`src/rtl/check_ram_writer.sv`:
```
// Purpose : write-side companion to the TLB check RAM; formats entry words and runs full-RAM flush sweeps.
// Latency : a request accepted in cycle N is written in cycle N+1; a flush takes 2^RAM_AW write cycles.
// Backpressure: cfg_ready_o drops while a write or flush is outstanding; search_busy_i stalls every RAM write.
// Optional: define CHECK_RAM_WRITER_STATS_EN to build the 16-bit search-stall counter on stall_cnt_o.
module check_ram_writer #(
  parameter int ADDR_WIDTH   = 32,
  parameter int PAGE_SIZE    = 4096,
  parameter int SET_WIDTH    = 5,
  parameter int OFFSET_WIDTH = 4
) (
  input  logic                                clk_i,
  input  logic                                rst_ni,
  input  logic                                cfg_valid_i,
  output logic                                cfg_ready_o,
  input  logic [SET_WIDTH+OFFSET_WIDTH:0]     cfg_idx_i,
  input  logic [ADDR_WIDTH-1:0]               cfg_vaddr_i,
  input  logic [3:0]                          cfg_flags_i,
  input  logic                                flush_req_i,
  output logic                                flush_busy_o,
  input  logic                                search_busy_i,
  output logic                                ram_we_o,
  output logic [SET_WIDTH+OFFSET_WIDTH:0]     ram_waddr_o,
  output logic [31:0]                         ram_wdata_o,
  output logic                                wr_done_o,
  output logic [15:0]                         stall_cnt_o
);

  localparam int IGNORE_LSB = $clog2(PAGE_SIZE);
  localparam int RAM_AW     = SET_WIDTH + OFFSET_WIDTH + 1;
  localparam int VPN_W      = ADDR_WIDTH - IGNORE_LSB;

  // The entry word only has room for 28 VPN bits above the 4 flag bits.
  if (VPN_W > 28) begin : g_vpn_width_check
    $error("check_ram_writer: VPN width exceeds 28 bits");
  end

  typedef enum logic [1:0] {
    ST_IDLE  = 2'd0,
    ST_WRITE = 2'd1,
    ST_FLUSH = 2'd2
  } state_t;

  state_t              state_q;
  logic                flush_pend_q;
  logic [RAM_AW-1:0]   flush_cnt_q;
  logic [RAM_AW-1:0]   idx_q;
  logic [31:0]         wdata_q;
  logic [31:0]         entry_word;
  logic                busy_state;
  logic                unused_vaddr_lsb;

  // Page-offset bits of the virtual address are not stored.
  assign unused_vaddr_lsb = ^cfg_vaddr_i[IGNORE_LSB-1:0];

  // Format the incoming request into the 32-bit entry layout: flags low, VPN above, zeros on top.
  always_comb begin
    entry_word               = '0;
    entry_word[3:0]          = cfg_flags_i;
    entry_word[4 +: VPN_W]   = cfg_vaddr_i[ADDR_WIDTH-1:IGNORE_LSB];
  end

  // Control FSM: IDLE accepts requests (flush first), WRITE commits one entry, FLUSH sweeps every address.
  always_ff @(posedge clk_i or negedge rst_ni) begin
    if (!rst_ni) begin
      state_q      <= ST_IDLE;
      flush_pend_q <= 1'b0;
      flush_cnt_q  <= '0;
      idx_q        <= '0;
      wdata_q      <= '0;
    end else begin
      case (state_q)
        ST_IDLE: begin
          if (flush_pend_q || flush_req_i) begin
            // The pending request is consumed on entry so a new pulse during the sweep can queue another one.
            state_q      <= ST_FLUSH;
            flush_cnt_q  <= '0;
            flush_pend_q <= 1'b0;
          end else if (cfg_valid_i) begin
            idx_q   <= cfg_idx_i;
            wdata_q <= entry_word;
            state_q <= ST_WRITE;
          end
        end
        ST_WRITE: begin
          if (flush_req_i) begin
            flush_pend_q <= 1'b1;
          end
          if (!search_busy_i) begin
            state_q <= ST_IDLE;
          end
        end
        ST_FLUSH: begin
          if (flush_req_i) begin
            flush_pend_q <= 1'b1;
          end
          if (!search_busy_i) begin
            flush_cnt_q <= flush_cnt_q + RAM_AW'(1);
            if (flush_cnt_q == '1) begin
              state_q <= ST_IDLE;
            end
          end
        end
        default: begin
          state_q <= ST_IDLE;
        end
      endcase
    end
  end

  assign busy_state = (state_q == ST_WRITE) || (state_q == ST_FLUSH);

  // A write fires only in a cycle with no search; the bus is forced to zero otherwise.
  always_comb begin
    ram_we_o    = busy_state && !search_busy_i;
    wr_done_o   = (state_q == ST_WRITE) && !search_busy_i;
    ram_waddr_o = '0;
    ram_wdata_o = '0;
    if (ram_we_o) begin
      if (state_q == ST_WRITE) begin
        ram_waddr_o = idx_q;
        ram_wdata_o = wdata_q;
      end else begin
        ram_waddr_o = flush_cnt_q;
      end
    end
  end

  assign cfg_ready_o  = (state_q == ST_IDLE) && !flush_pend_q && !flush_req_i;
  assign flush_busy_o = flush_pend_q || (state_q == ST_FLUSH);

`ifdef CHECK_RAM_WRITER_STATS_EN
  logic [15:0] stall_cnt_q;

  // Count cycles where an outstanding write or flush is held off by a search; saturate at all-ones.
  always_ff @(posedge clk_i or negedge rst_ni) begin
    if (!rst_ni) begin
      stall_cnt_q <= '0;
    end else if (busy_state && search_busy_i && (stall_cnt_q != 16'hFFFF)) begin
      stall_cnt_q <= stall_cnt_q + 16'd1;
    end
  end

  assign stall_cnt_o = stall_cnt_q;
`else
  assign stall_cnt_o = '0;
`endif

endmodule

```
`config.mk`:
```
export PLATFORM = asap7
export DESIGN_NAME = check_ram_writer
export DESIGN_NICKNAME = d
export VERILOG_FILES = /design/src/rtl/check_ram_writer.sv
export SDC_FILE = /design/constraint.sdc
export NUM_CORES = 1
export LEC_CHECK = 0
export CELL_PAD_IN_SITES_DETAIL_PLACEMENT = 0
export CELL_PAD_IN_SITES_GLOBAL_PLACEMENT = 1
export CORE_UTILIZATION = 48
export CORNER = BC
export DETAILED_ROUTE_END_ITERATION = 7
export DONT_BUFFER_PORTS = 1
export GPL_ROUTABILITY_DRIVEN = 1
export PLACE_DENSITY_LB_ADDON = 0.1
export SLEW_MARGIN = 10
export SYNTH_ARGS = -nofsm -noshare
export SYNTH_HDL_FRONTEND = slang
export SYNTH_SLANG_ARGS = --single-unit
```
`constraint.sdc`:
```
# times in ps, capacitances in fF
create_clock -name clk_i -period 210 [get_ports clk_i]
set_clock_uncertainty 5 [all_clocks]
set_input_delay 10.5 -clock clk_i [delete_from_list [all_inputs] [get_ports clk_i]]
set_output_delay 10.5 -clock clk_i [all_outputs]
set_load 5 [all_outputs]
```
* Word level (Yosys, flattened, before mapping)
Index checks and enable logic that the tools add are counted.
** Operators by class
- Reduce and logical (&&, ||, !) cells :: 18
- Bitwise logic cells :: 1
- Equal/unequal tests :: 9
- Multiplexer cells :: 16
- Add/sub/neg operators :: 1
** Operator list (count)
- $mux 24 :: 2
- $mux 10 :: 4
- $pmux 10 s2 :: 1
- $add 10x1->10 const B :: 1
- $eq 10x10->1 const B :: 1
- $mux 2 :: 5
- $reduce_and 3->1 :: 3
- $ne 2x2->1 const B :: 4
- $pmux 2 s3 :: 1
- $logic_and 1x1->1 :: 4
- $reduce_and 4->1 :: 1
- $reduce_bool 2->1 :: 2
- $logic_not 1->1 :: 3
- $logic_or 1x1->1 :: 3
- $ne 3x3->1 const B :: 1
- $eq 2x1->1 const B :: 1
- $eq 2x2->1 const B :: 1
- $logic_not 2->1 :: 1
- $mux 1 :: 2
- $ne 2x1->1 const B :: 1
- $pmux 1 s2 :: 1
- $reduce_or 2->1 :: 1
- $not 1->1 :: 1
** Word-level totals
- Output and inout bits :: 62
- Input bits :: 51
- Register bits after elaboration :: 47
- Word-level logic and storage cells :: 50

* Depth between registers and ports, before layout
Gate-level depths: netlist of run 1.
- Depth in word-level cells :: 4
- Mapped depth :: 6
- Depth with buffers taken out :: 4

* Least setup slack after synthesis of run 1
Ideal clock, no wire load.
- Path type :: reg-to-reg
- Start :: register flush_cnt_q[0]
- End :: register flush_cnt_q[5]
- Slack :: 20.9 ps
- Clock period less this slack :: 189.1 ps
- Stages on the path, launching flop included :: 6
- Required time :: 190.4 ps
- Arrival time :: 169.5 ps
- Path through :: DFFASRHQNx1 > BUFx6f > OR5x1 > OR4x2 > XOR2x2 > AND2x2
** Between the ends
- Cells in the longest elaborated chain, start to end :: 3
** Ends and longest elaborated chain
- start, declared :: RTL line 45 : logic [RAM_AW-1:0] flush_cnt_q;
- start signal, assigned :: RTL line 97 : flush_cnt_q <= flush_cnt_q + RAM_AW'(1);
- $add 10x1->10 :: RTL line 97
- $mux 10 :: RTL line 96 : if (!search_busy_i) begin
- $pmux 10 s2 :: RTL line 71 : case (state_q)
No other way between the ends. The select of a mux whose other input is x is not followed.
A chain may end at the register's enable or synchronous reset.

* Worst setup path in the final report of run 1
- Start :: register state_q[0]
- End :: output port ram_wdata_o[8]
** Between the ends
- Cells in the longest elaborated chain, start to end :: 4
- Elaborated cells between the ends (all ways) :: 6
- Classes of those cells :: eq/ne: 2; mux: 2; reduce/logical: 2
** Ends and longest elaborated chain
- start, declared :: RTL line 43 : state_t state_q;
- start signal, assigned :: RTL line 65 : state_q <= ST_IDLE;
- start signal, assigned :: RTL line 75 : state_q <= ST_FLUSH;
- start signal, assigned :: RTL line 81 : state_q <= ST_WRITE;
- $eq 2x1->1 or $eq 2x2->1 (tied branches) :: RTL line 110, 119
- $logic_or 1x1->1 :: RTL line 110 : assign busy_state = (state_q == ST_WRITE) || (state_q == ST_FLUSH);
- $logic_and 1x1->1 :: RTL line 114 : ram_we_o = busy_state && !search_busy_i;
- $mux 24 * :: RTL line 118 : if (ram_we_o) begin
- end, declared :: RTL line 23 : output logic [31:0] ram_wdata_o,
Mark *: on every way between the ends. The rest lies on a longest branch, timed or not.

==> flow_results.org, run 1 <==
** Power and ir drop
- P_sw :: 0.000314 W
- Internal power comes to 0.000609 W.
- In this run the static leakage power is 33.1 nW.
- Per report_power, the sequential group accounts for 46.0% of the total.
- Power spread over the standard cell area amounts to 15,900 nW/um^2.
- Clock group share of total power :: 19.6%
- Of the total power, the share spent switching nets is 34.0%.
- Power share of the combinational group :: 34.4%
- Worst VDD drop :: 5.83 mV
- After layout, the design draws a total of 0.000923 W.

** Routing
- Summed over all nets, wire length on M3 after detailed routing comes to 492 um.
- The routed design has 967 um of wire.
- Via-to-Cell Ratio :: 5.87
- Once detail routing completed, the nets flagged for antenna violations numbered 0.
- Number of vias after detailed routing :: 3,330
- WL per Instance :: 1.71 um
- After detailed routing, the M4 layer carries 95 um of wire.
- Total DRC errors in the routed layout :: 0
- Routed length on M2 :: 332 um
- Starting DRT DRC Count :: 71
- For this run, the detailed router's first-pass iteration total came to 4.

** Logic synthesis
- Synth Register Bits :: 47
- Compound-Gate Fraction of Synth Area :: 17.6%
- For this run, the number of Yosys warnings is 1.
- Of the synthesized area, sequential elements account for 47.5%.
- Simple-Gate Fraction of Synth Area :: 23.9%
- Synthesis produced 269 cells.
- Adder and majority gate portion of the synthesized area :: 0%
- Post-synthesis xor/xnor area fraction :: 0.855%
- Counting distinct cell types in the post-synthesis netlist gives 29.
- Largest family of logic cells by synthesized area :: simple AND/OR/NAND/NOR gates
- Cell area after technology mapping :: 37.5 sq um
- Averaged over all synthesized cells, the footprint is 0.140 sq um.

** Critical path
- Delay-heaviest family, CP :: buffers and inverters
- Data arrival time of the critical path :: 202 ps
- STA classifies the critical path startpoint as a register.
- Along the worst path, the maximum fanout reaches 6.
- Crit-path max cell delay :: 54 ps
- Top cell by count, worst path :: BUFx3_ASAP7_75t_R
- The critical path contains buffers and inverters numbering 3 combined.
- STA classifies the critical path endpoint as a primary output.
- Critical path, cell by cell :: BUFx3 -> OR3x2 -> BUFx6f -> NOR2x1 -> BUFx3
- Among all stages on the critical path, the largest delay is contributed by DFFASRHQNx1_ASAP7_75t_R.
- Data required time of the worst path :: 195 ps
- By startpoint and endpoint, the worst setup path is classified as reg2out.

** CTS
- Number of sinks handled by clock tree synthesis :: 47
- TritonCTS built the clock tree.
- Clock latency on the worst-skew pair, taken at its later pin, is 42 ps.
- # H-tree levels :: 2
- Clock tree buffer depth :: 2
- Counting the buffers created by CTS gives 5.
- Cell at the root of the clock tree :: BUFx2_ASAP7_75t_R
- After clock tree synthesis, the clock-pin slew on the worst setup and hold paths is 32 ps.

** Timing
- Tcrit/Tclk final :: 104%
- Worst-case headroom to the max-slew limit :: 49.4%
- Maximum clock frequency :: 4.59 GHz
- The final number of max-transition violations was 0.
- After routing, the total negative slack on setup checks comes to -139 ps.
- Across all hold checks on the routed design, the worst slack comes to -3.22 ps.
- Hold violation count in the final report :: 10
- Final critical delay including setup and external delays :: 218 ps
- Setup repair after global routing could not meet its margin everywhere.
- Number of setup violations in the final report :: 27
- Setup slack on the critical path of the routed design comes to -7.69 ps.
- At the pin with the least slew margin, the transition time is 162 ps.

** Global routing
- Across every metal layer, demand over resource in global routing totals 8.68%.
- The number of global-route vias before repair is 2,909.
- Global route overflow :: 0
- Wire length of the first global-routing pass :: 1340 um
- Maximum number of pins on one net before global-route repair :: 48

** Job
- The tool flagged a number of max-cap violations equal to 0.

** Finish
- The finished layout holds 567 standard cells, fillers aside.
- From synthesis to final layout, the design area changed by 54.5%.
- In the final layout, the share of cells above drive strength 1 is 50.5%.
- Share of the core filled with cells in the final layout :: 76.2%
- # diodes :: 0
- Fill cell total of the finished layout :: 349
- Net count, final :: 554

** Outcome
- Run status :: finished, violations left
- Violated checks :: hold timing, setup timing

** Floorplanning
- I/O pins :: 113
- Standard cell core area :: 76.0 sq um
- In this run the horizontal extent of the chip is 10.8 um.
- Die Footprint :: 118 sq um
- The floorplan has 32 rows.
- Initial core utilization :: 49.3%
- Chip height :: 10.8 um

** Worst hold path
- Min-Delay Path Class :: in2async

** Placed design
- Placed instance count :: 395
- Count of input and output buffers :: 0
- Global placement routability congestion :: 0.522
- The wire-length estimate of the detail-placed layout is 540 um.
-- registers in the layout, summed over array words and instances, names as in the netlist --
register      count
idx_q            10
wdata_q          24
state_q           2
flush_pend_q      1
flush_cnt_q      10
-- area by class of cell --
cell class	instances	area (sq um)	share of cell area [%]
inverters	11	0.525	0.905
well taps	64	1.87	3.22
tie cells	71	3.11	5.36
flip-flops and latches	47	17.8	30.7
clock buffers	6	0.598	1.03
repair buffers	201	16.9	29.1
clock inverters	1	0.102	0.176
multi-input cells	166	17.1	29.5
-- per-stage QoR --
| step | hold slack (ps) | instance area, sq um | setup slack [ps] |
|---|---|---|---|
| after global placement | -10.5 | 42.8 | 21.7 |
| after floorplan | -11.4 | 40.5 | 20.9 |
| after CTS | -27.3 | 51.5 | -3.68 |
| after global routing | 1.74 | 58.0 | -11.7 |
| after detailed placement | -10.6 | 42.8 | 20.8 |
| final | -3.22 | 58.0 | -7.69 |
-- cell usage after synthesis, drive strengths merged --
cell	instances	share of area, %
AND2	13	3.0
AND4	2	0.54
OR3	6	1.5
OA211	1	0.31
AND5	1	0.31
INV	11	1.3
NAND2	4	0.93
AO32	1	0.31
XOR2	1	0.43
AOI21	1	0.31
OA22	1	0.39
OR5	4	1.2
AOI211	1	0.47
OAI21	4	1.2
OA21	4	1.1
DFFASRHQN	47	47
AO21	41	9.6
OR4	2	0.62
XNOR2	1	0.43
BUF	44	8.7
TIELO	1	0.12
NOR2	58	14
AND3	8	1.9
OR2	1	0.23
OAI22	10	3.9
TIEHI	1	0.12
-- worst reg2reg max path, stage delays in order (launching register included) --
cell and delay [ps]:
DFFASRHQNx1_ASAP7_75t_R 51, BUFx3_ASAP7_75t_R 18, BUFx3_ASAP7_75t_R 15, AND5x2_ASAP7_75t_R 40, BUFx6f_ASAP7_75t_R 28, NOR2x1_ASAP7_75t_R 18, AO21x1_ASAP7_75t_R 18, BUFx2_ASAP7_75t_R 14
-- final timing paths --
check | start | to | slack (ps) | cells after the start
max | state_q[0] | ram_wdata_o[8] | -8 | 5
min | rst_ni | state_q[1] | -3 | 2
max reg2reg | state_q[1] | wdata_q[23] | 2 | 7
min reg2reg | flush_cnt_q[4] | flush_cnt_q[4] | 50 | 2
max in group asynchronous | rst_ni | idx_q[6] | 162 | 2
min in group clk_i | flush_req_i | flush_cnt_q[4] | 5 | 3
-- cells in the final DEF, fill, tap and decap left out, types with 2 or more instances in the layout --
master / count
TIELOx1_ASAP7_75t_R: 24
OR3x1_ASAP7_75t_R: 4
INVx1_ASAP7_75t_R: 9
OAI21x1_ASAP7_75t_R: 4
DFFASRHQNx1_ASAP7_75t_R: 47
NOR2x2_ASAP7_75t_R: 15
BUFx6f_ASAP7_75t_R: 22
NOR2x1_ASAP7_75t_R: 43
TIEHIx1_ASAP7_75t_R: 47
OR5x1_ASAP7_75t_R: 4
AND3x1_ASAP7_75t_R: 7
OR4x2_ASAP7_75t_R: 2
OA21x2_ASAP7_75t_R: 4
NAND2x1_ASAP7_75t_R: 4
OAI22x1_ASAP7_75t_R: 10
AND2x2_ASAP7_75t_R: 13
AO21x1_ASAP7_75t_R: 41
BUFx2_ASAP7_75t_R: 155
BUFx3_ASAP7_75t_R: 27
AND4x1_ASAP7_75t_R: 2
-- cell families (layout without fill, tap and decap cells) --
group                  after synthesis  after routing
other                                2             71
AND/OR/NAND/NOR                     99            100
AO/OA/AOI/OAI                       64             64
flip-flops                          47             47
buffers and inverters               55            219
XOR/XNOR                             2              2
-- power groups by stage --
| stage | clock [W] | sequential (W) | combinational [W] |
|---|---|---|---|
| 2_1_floorplan | 0 | 0.000427 | 0.000199 |
| 3_3_place_gp | 0 | 0.000425 | 0.000216 |
| 3_5_place_dp | 0 | 0.000425 | 0.000218 |
| 4_1_cts | 0.000184 | 0.000417 | 0.000285 |
| 5_1_grt | 0.000188 | 0.000429 | 0.000330 |
| 6_report | 0.000181 | 0.000425 | 0.000317 |
-- routing by layer --
layer | GRT usage (%) | part of all wire [%] | up-vias
M1 | - | - | 1262
M2 | 18.1 | 34 | 1788
M3 | 17.2 | 51 | 223
M4 | 3.68 | 9.8 | 57
M5 | 3.75 | 4.8 | 0
M6 | 0 | 0 | 0
M7 | 0 | 0 | -
-- timing repair --
action / in CTS / in global routing
hold buffers: 102 / 48
gates resized for setup: 2 / 61
cloned: 0 / 4
endpoints found under the hold margin: 91 / 18
setup buffers: 5 / 6
pin swaps: 0 / 6
endpoints found under the setup margin: 36 / 45
Note: power is estimated with default switching activity, not from simulation.
==> run 2, diff against run 1 <==
Settings changed: SKIP_LAST_GASP from default to 1.
==> run 2 against run 1 <==
The run still ends with hold timing, setup timing unresolved. Routed wire length unchanged. Via count unchanged. Total power about the same. Cell count unchanged. Worst setup slack about the same. Maximum frequency about the same. Combinational power about the same. Critical path type unchanged. Critical endpoint unchanged. Highest routed layer unchanged.
==> flow_results.org, run 2 (same netlist as run 1, synthesis figures left out) <==
** Critical path
- In this run the number of cells on the critical path is 5.
- Count of buffering cells on the critical path with inverters included :: 3
- Origin of the critical flop-to-flop path :: state_q[1]
- Top cell by count, worst path :: BUFx3_ASAP7_75t_R
- The setup check on the worst reg-to-reg path leaves a slack of 2 ps.
- For the worst setup path, the data arrival time is 202 ps.
- Crit. End Element :: primary output
- Walking the worst path, the cells encountered are BUFx3 -> OR3x2 -> BUFx6f -> NOR2x1 -> BUFx3.
- CP max stage cell :: DFFASRHQNx1_ASAP7_75t_R
- Depth of the worst register-to-register path :: 7
- The worst setup path is launched from a register.
- Delay-heaviest family, CP :: buffers and inverters
- Capture instance of the worst register-to-register path :: wdata_q[21]
- Crit path max fanout :: 6
- For the worst setup path, the data required time is 195 ps.
- Critical setup path kind :: reg2out
- On the worst path, the slowest cell contributes a delay of 54 ps.

** Routing
- After detailed routing, the number of remaining DRC violations is 0.
- Starting DRT DRC Count :: 68
- WL per Instance :: 1.71 um
- Summing over every cut layer, the via total after detailed routing is 3,330.
- M3 wirelength from detailed routing :: 491 um
- Wire length reported by the detailed router :: 967 um
- Routed length on M2 :: 331 um
- The first detailed-routing pass ran for 4 iterations.
- Via-to-Cell Ratio :: 5.87
- Antenna-violating nets left :: 0
- Uppermost metal layer occupied by signal nets :: M5
- Wire segments on M4 add up to 97 um in the final route.

** CTS
- The clock passes through at most 2 buffers.
- For the worst-skew pair, the clock arrives at the later sink with an insertion delay of 42 ps.
- TritonCTS built the clock tree.
- Cell at the root of the clock tree :: BUFx2_ASAP7_75t_R
- After clock tree synthesis, the clock-pin slew on the worst setup and hold paths is 32 ps.
- Total clock buffers created by CTS :: 5
- Number of sinks handled by clock tree synthesis :: 47
- CTS built an H-tree with a depth of 2.

** Timing
- At the pin with the least slew margin, the transition time is 162 ps.
- The final number of max-transition violations was 0.
- In this run the tightest slew margin relative to its limit is 49.4%.
- Setup violations remaining at the end of the flow were counted as 27.
- Tcrit/Tclk final :: 104%
- Setup total negative slack on the finished layout was measured at -140 ps.
- The final number of hold-violating endpoints came to 10.
- In the post-route analysis, the smallest setup slack over all paths is -7.70 ps.
- Setup repair after global routing could not meet its margin everywhere.
- Final critical delay including setup and external delays :: 218 ps
- Worst hold-check slack :: -3.19 ps
- Derived from the worst setup path, the maximum achievable clock frequency is 4.59 GHz.

** Power and ir drop
- Net switching is 34.0% of the power.
- Overall power consumption after layout is estimated at 0.000923 W.
- Worst VDD drop :: 5.83 mV
- Internal power :: 0.000609 W
- Power share of the combinational group :: 34.4%
- Lkg Pwr :: 33.0 nW
- In this run the power density over the cells is 15,900 nW/um^2.
- Per report_power, the clock group accounts for 19.6% of the total.
- In this run, flip-flops and latches consume 46.0% of the power.
- P_sw :: 0.000314 W

** Global routing
- Maximum number of pins on one net before global-route repair :: 48
- Summed over all layers, the global routing overflow is 0.
- Wire length of the first global-routing pass :: 1340 um
- The number of global-route vias before repair came to 2,909.
- Global routing consumed, over all layers together, 8.68% of the routing resources.

** Floorplanning
- In this run the core area contains 32 standard-cell rows.
- Initial core utilization :: 49.3%
- Die X-Extent :: 10.8 um
- The die covers 118 sq um.
- Standard cell core area :: 76.0 sq um
- 113 I/O pins were placed.
- Chip height :: 10.8 um

** Finish
- Ranked by flip-flop count, first place goes to wdata_q.
- Total area of multi-input combinational cells :: 17.1 sq um
- The register with the most flip-flops in the layout has 24 of them.
- Post-synthesis to final-layout area growth :: 54.4%
- Highest-count cells in the layout ignoring fill and taps :: BUFx2_ASAP7_75t_R, DFFASRHQNx1_ASAP7_75t_R, TIEHIx1_ASAP7_75t_R, NOR2x1_ASAP7_75t_R, AO21x1_ASAP7_75t_R
- Fraction of final layout cells with drive strength greater than 1 :: 50.5%
- Share of the core filled with cells in the final layout :: 76.2%
- # diodes :: 0
- Fill cell total of the finished layout :: 349
- Summing all flip-flop and latch instances after layout gives 17.8 sq um.
- Net count, final :: 554
- The largest registers in the layout are wdata_q: 24 flops, flush_cnt_q: 10 flops, idx_q: 10 flops.
- Commonest non-fill, non-tap cell in the layout :: BUFx2_ASAP7_75t_R

** Placed design
- During placement, the flow inserted port buffers numbering 0.
- Placed wire-length estimate :: 540 um
- Global placement routability congestion :: 0.522
- Prior to clock tree synthesis, the placed netlist has a worst setup slack of 20.8 ps.

** Worst hold path
- The path class of the tightest hold or removal check is in2async.

** Outcome
- The flow ran to the end, but the final reports show violations.
- Violated checks :: hold timing, setup timing

** Job
- Across the run, the number of max-cap violations was 0.
## run 2: cell types whose count changed in the layout (fill, tap and decap cells not counted)
cell	delta
BUFx4f_ASAP7_75t_R	+1
BUFx6f_ASAP7_75t_R	-1
## run 2: how the worst max path moves through the flow
stage / slack [ps] / from / to
after floorplan: 21 / flush_cnt_q[0] / flush_cnt_q[5]
after global placement: 22 / state_q[1] / ram_wdata_o[2]
after detailed placement: 21 / state_q[0] / flush_cnt_q[9]
after CTS: -4 / state_q[0] / ram_wdata_o[2]
after global routing: -12 / state_q[0] / ram_wdata_o[10]
final: -8 / state_q[0] / ram_wdata_o[8]
## run 2: layer usage
layer | GRT usage, % | vias up
M5 | 3.75 | 0
M7 | 0 | -
M6 | 0 | 0
M1 | - | 1262
M2 | 18.1 | 1786
M3 | 17.2 | 225
M4 | 3.68 | 57
## run 2: timing repair
| item | 4_1_cts | 5_1_grt |
|---|---|---|
| endpoints found under the hold margin | 91 | 18 |
| gates cloned | 0 | 4 |
| pin swaps | 0 | 6 |
| hold buffers | 102 | 48 |
| setup buffers | 5 | 6 |
| gates resized for setup | 2 | 60 |
| endpoints found under the setup margin | 36 | 45 |
## run 2: power groups by stage
stage,Sequential [W],Clock [W],Combinational (W)
6_report,0.000425,0.000181,0.000317
3_5_place_dp,0.000425,0,0.000218
3_3_place_gp,0.000425,0,0.000216
2_1_floorplan,0.000427,0,0.000199
5_1_grt,0.000429,0.000188,0.000330
4_1_cts,0.000417,0.000184,0.000285
## run 2: cell type report
class                           count  area share [%]
Inverter                           11           0.906
Tie cell                           71            5.36
Timing Repair Buffer              201            29.1
Tap cell                           64            3.22
Multi-Input combinational cell    166            29.5
Sequential cell                    47            30.7
Clock inverter                      1           0.176
Clock buffer                        6            1.03
## run 2: per-stage QoR
step | cell area, sq um | instances
floorplan | 40.5 | 338
global placement | 42.8 | 395
global route | 57.9 | 567
CTS | 51.5 | 509
finish | 57.9 | 567
detailed placement | 42.8 | 395
==> run 3, diff against run 2 <==
--- a/config.mk
+++ b/config.mk
@@ -14,4 +14,5 @@
 export GPL_ROUTABILITY_DRIVEN = 1
 export PLACE_DENSITY_LB_ADDON = 0.1
+export RECOVER_POWER = 25
 export SKIP_LAST_GASP = 1
 export SLEW_MARGIN = 10
==> constraint.sdc (replaced) <==
# times in ps, capacitances in fF
create_clock -name clk_i -period 210 [get_ports clk_i]
set_clock_uncertainty 5 [all_clocks]
set_input_delay 31.5 -clock clk_i [delete_from_list [all_inputs] [get_ports clk_i]]
set_output_delay 31.5 -clock clk_i [all_outputs]
set_load 5 [all_outputs]
==> run 3 against run 2 <==
The run ends with setup timing unresolved. Cell count fell by 12%. Global-route usage rose by 0.19 points. Sequential cell count did not move. Clock power barely moved. Worst hold slack improved by 8.5 ps. Design area fell by 7.8%. Routed wire length fell by 8.5%. Sequential power barely moved. Maximum frequency fell by 3.7%. Non-clock buffer count fell by 70. Critical path depth did not move.
==> flow_results.org, run 3 (same netlist as run 1, synthesis figures left out) <==
** Floorplanning
- Die Footprint :: 118 sq um
- Die X-Extent :: 10.8 um
- 113 I/O pins were placed.
- The die is 10.8 um tall.
- Initial core utilization :: 49.3%
- The region available for standard cell placement spans 76.0 sq um.
- Std cell rows :: 32

** Timing
- Number of setup violations in the final report :: 36
- Hold violation count in the final report :: 0
- Static timing analysis puts the maximum clock frequency at 4.42 GHz.
- Adding up every negative setup slack in the final design gives -444 ps.
- Tcrit/Tclk final :: 108%
- Actual transition at the worst max-transition pin :: 158 ps
- Worst hold-check slack :: 5.30 ps
- Final Slew Violations :: 0
- Final critical delay including setup and external delays :: 226 ps
- Unrepaired setup endpoints after global routing :: yes
- Setup slack of the critical path after layout :: -16.1 ps
- Worst-case headroom to the max-slew limit :: 50.5%

** Routing
- Number of vias after detailed routing :: 3,012
- Dividing the detail-routed wire length by the instance count gives 1.78 um.
- Total DRC errors in the routed layout :: 0
- In the final routing, the length of wire on M2 measures 320 um.
- For this run, the detailed router's first-pass iteration total came to 4.
- M4 WL :: 89 um
- Via-to-Cell Ratio :: 6.06
- Antenna-violating nets left :: 0
- Starting DRT DRC Count :: 93
- After detailed routing, the M3 layer carries 434 um of wire.
- Wire length reported by the detailed router :: 885 um

** Critical path
- STA classifies the critical path startpoint as a register.
- Crit. End Element :: primary output
- Crit path max fanout :: 7
- Data arrival time of the critical path :: 190 ps
- For the worst setup path, the data required time is 174 ps.
- Critical setup path kind :: reg2out

** Global routing
- Global-route total usage across every layer :: 8.87%
- Number of global-route vias before repair :: 2,945
- Entering global routing, the biggest net connects 48 pins.
- Wire length of the first global-routing pass :: 1380 um
- Global route overflow :: 0

** Finish
- Post-synthesis to final-layout area growth :: 42.4%
- Register with the highest flop count :: wdata_q
- The largest registers in the layout are wdata_q: 24 flops, flush_cnt_q: 10 flops, idx_q: 10 flops.
- Of the cells placed in the final design, the portion with a size suffix greater than 1 is 42.0%.
- Share of the core filled with cells in the final layout :: 70.3%
- Cell area after layout :: 53.5 sq um
- Fill cells in the final layout number 392.
- # diodes :: 0
- Commonest non-fill, non-tap cell in the layout :: BUFx2_ASAP7_75t_R
- Max FFs per register :: 24
- Net count, final :: 484
- Highest-count cells in the layout ignoring fill and taps :: BUFx2_ASAP7_75t_R, DFFASRHQNx1_ASAP7_75t_R, TIEHIx1_ASAP7_75t_R, NOR2x1_ASAP7_75t_R, AO21x1_ASAP7_75t_R

** CTS
- Cell at the root of the clock tree :: BUFx2_ASAP7_75t_R
- Clock tree buffer depth :: 2
- Clock tree synthesis inserted a total of 5 buffers.
- Source-to-sink clock delay at the later pin of the worst-skew pair :: 42 ps
- TritonCTS built the clock tree.
- The H-tree generated during clock tree synthesis spans 2 levels.
- Clock transition at the register clock pins on the worst setup and hold paths after CTS :: 33 ps
- The tree built by TritonCTS fans out to 47 sinks.

** Outcome
- The flow ran to the end, but the final reports show violations.
- The final reports fail on setup timing.

** Placed design
- Total cell area at the placement stage :: 42.9 sq um
- Global placement routability congestion :: 0.520
- The count of buffers added on input and output ports is 0.
- Placed wire-length estimate :: 545 um

** Power and ir drop
- Power per cell area :: 16,400 nW/um^2
- The design draws 0.000875 W.
- Worst VDD drop :: 4.78 mV
- Lkg Pwr :: 31.2 nW

** Job
- Max-Cap Viols :: 0

** Worst hold path
- The path class of the tightest hold or removal check is in2reg.
-- run 3: cell count changes in the layout (fill, tap and decap cells not counted), sizes merged --
cell and delta:
NAND2 -1, BUF -70, AND5 +1
-- run 3: path summary, 6_finish.rpt --
check / endpoint / slack (ps) / startpoint / depth (start not counted)
setup / recovery: ram_wdata_o[2] / -16 / state_q[0] / 5
hold / removal: wdata_q[21] / 5 / cfg_vaddr_i[29] / 3
setup reg to reg: wdata_q[23] / 7 / state_q[0] / 7
hold reg to reg: flush_cnt_q[4] / 49 / flush_cnt_q[4] / 2
max in group asynchronous: wdata_q[2] / 155 / rst_ni / 1
min in group asynchronous: wdata_q[22] / 8 / rst_ni / 1
-- run 3: area by class of cell --
cell class | count | area, sq um | area share [%]
sequential | 47 | 17.8 | 33.3
multi-input combinational | 166 | 17.5 | 32.7
timing repair buffer | 131 | 12.0 | 22.4
tie | 71 | 3.11 | 5.81
tap | 64 | 1.87 | 3.49
clock buffer | 6 | 0.598 | 1.12
inverter | 11 | 0.525 | 0.982
clock inverter | 1 | 0.102 | 0.191
-- run 3: power by group --
| part | total, W | switching [W] | internal [W] | leakage, nW |
|---|---|---|---|---|
| registers | 0.000422 | 0.0000575 | 0.000364 | 5.64 |
| clock network | 0.000181 | 0.000112 | 0.0000694 | 0.527 |
| logic | 0.000272 | 0.000131 | 0.000141 | 25.1 |
| total | 0.000875 | 0.000300 | 0.000575 | 31.2 |
-- run 3: stage by stage --
step | instances | setup WS [ps]
finish | 497 | -16.1
global route | 497 | -21.2
CTS | 489 | -15.4
detailed placement | 396 | 12.9
global placement | 396 | 14.7
floorplan | 338 | 8.70
-- run 3: timing repair --
item,in CTS,in global routing
gates cloned,3,3
hold buffers,73,2
setup buffers,10,4
setup endpoints to repair,36,68
hold endpoints to repair,83,2
pin swaps,11,3
gates resized for setup,48,26
-- run 3: metal layers --
metal	share of wire (%)	global-route usage (%)	up-vias
M2	36	18.9	1625
M3	49	17.8	210
M6	0	0	0
M7	0	0	-
M4	10	3.48	52
M5	4.6	3.33	0
M1	-	-	1125
-- run 3: worst max-delay path: stages, from the launching register on --
cell	delay (ps)
DFFASRHQNx1_ASAP7_75t_R	47
BUFx3_ASAP7_75t_R	17
OR3x2_ASAP7_75t_R	33
BUFx12f_ASAP7_75t_R	19
NOR2x2_ASAP7_75t_R	10
BUFx6f_ASAP7_75t_R	15
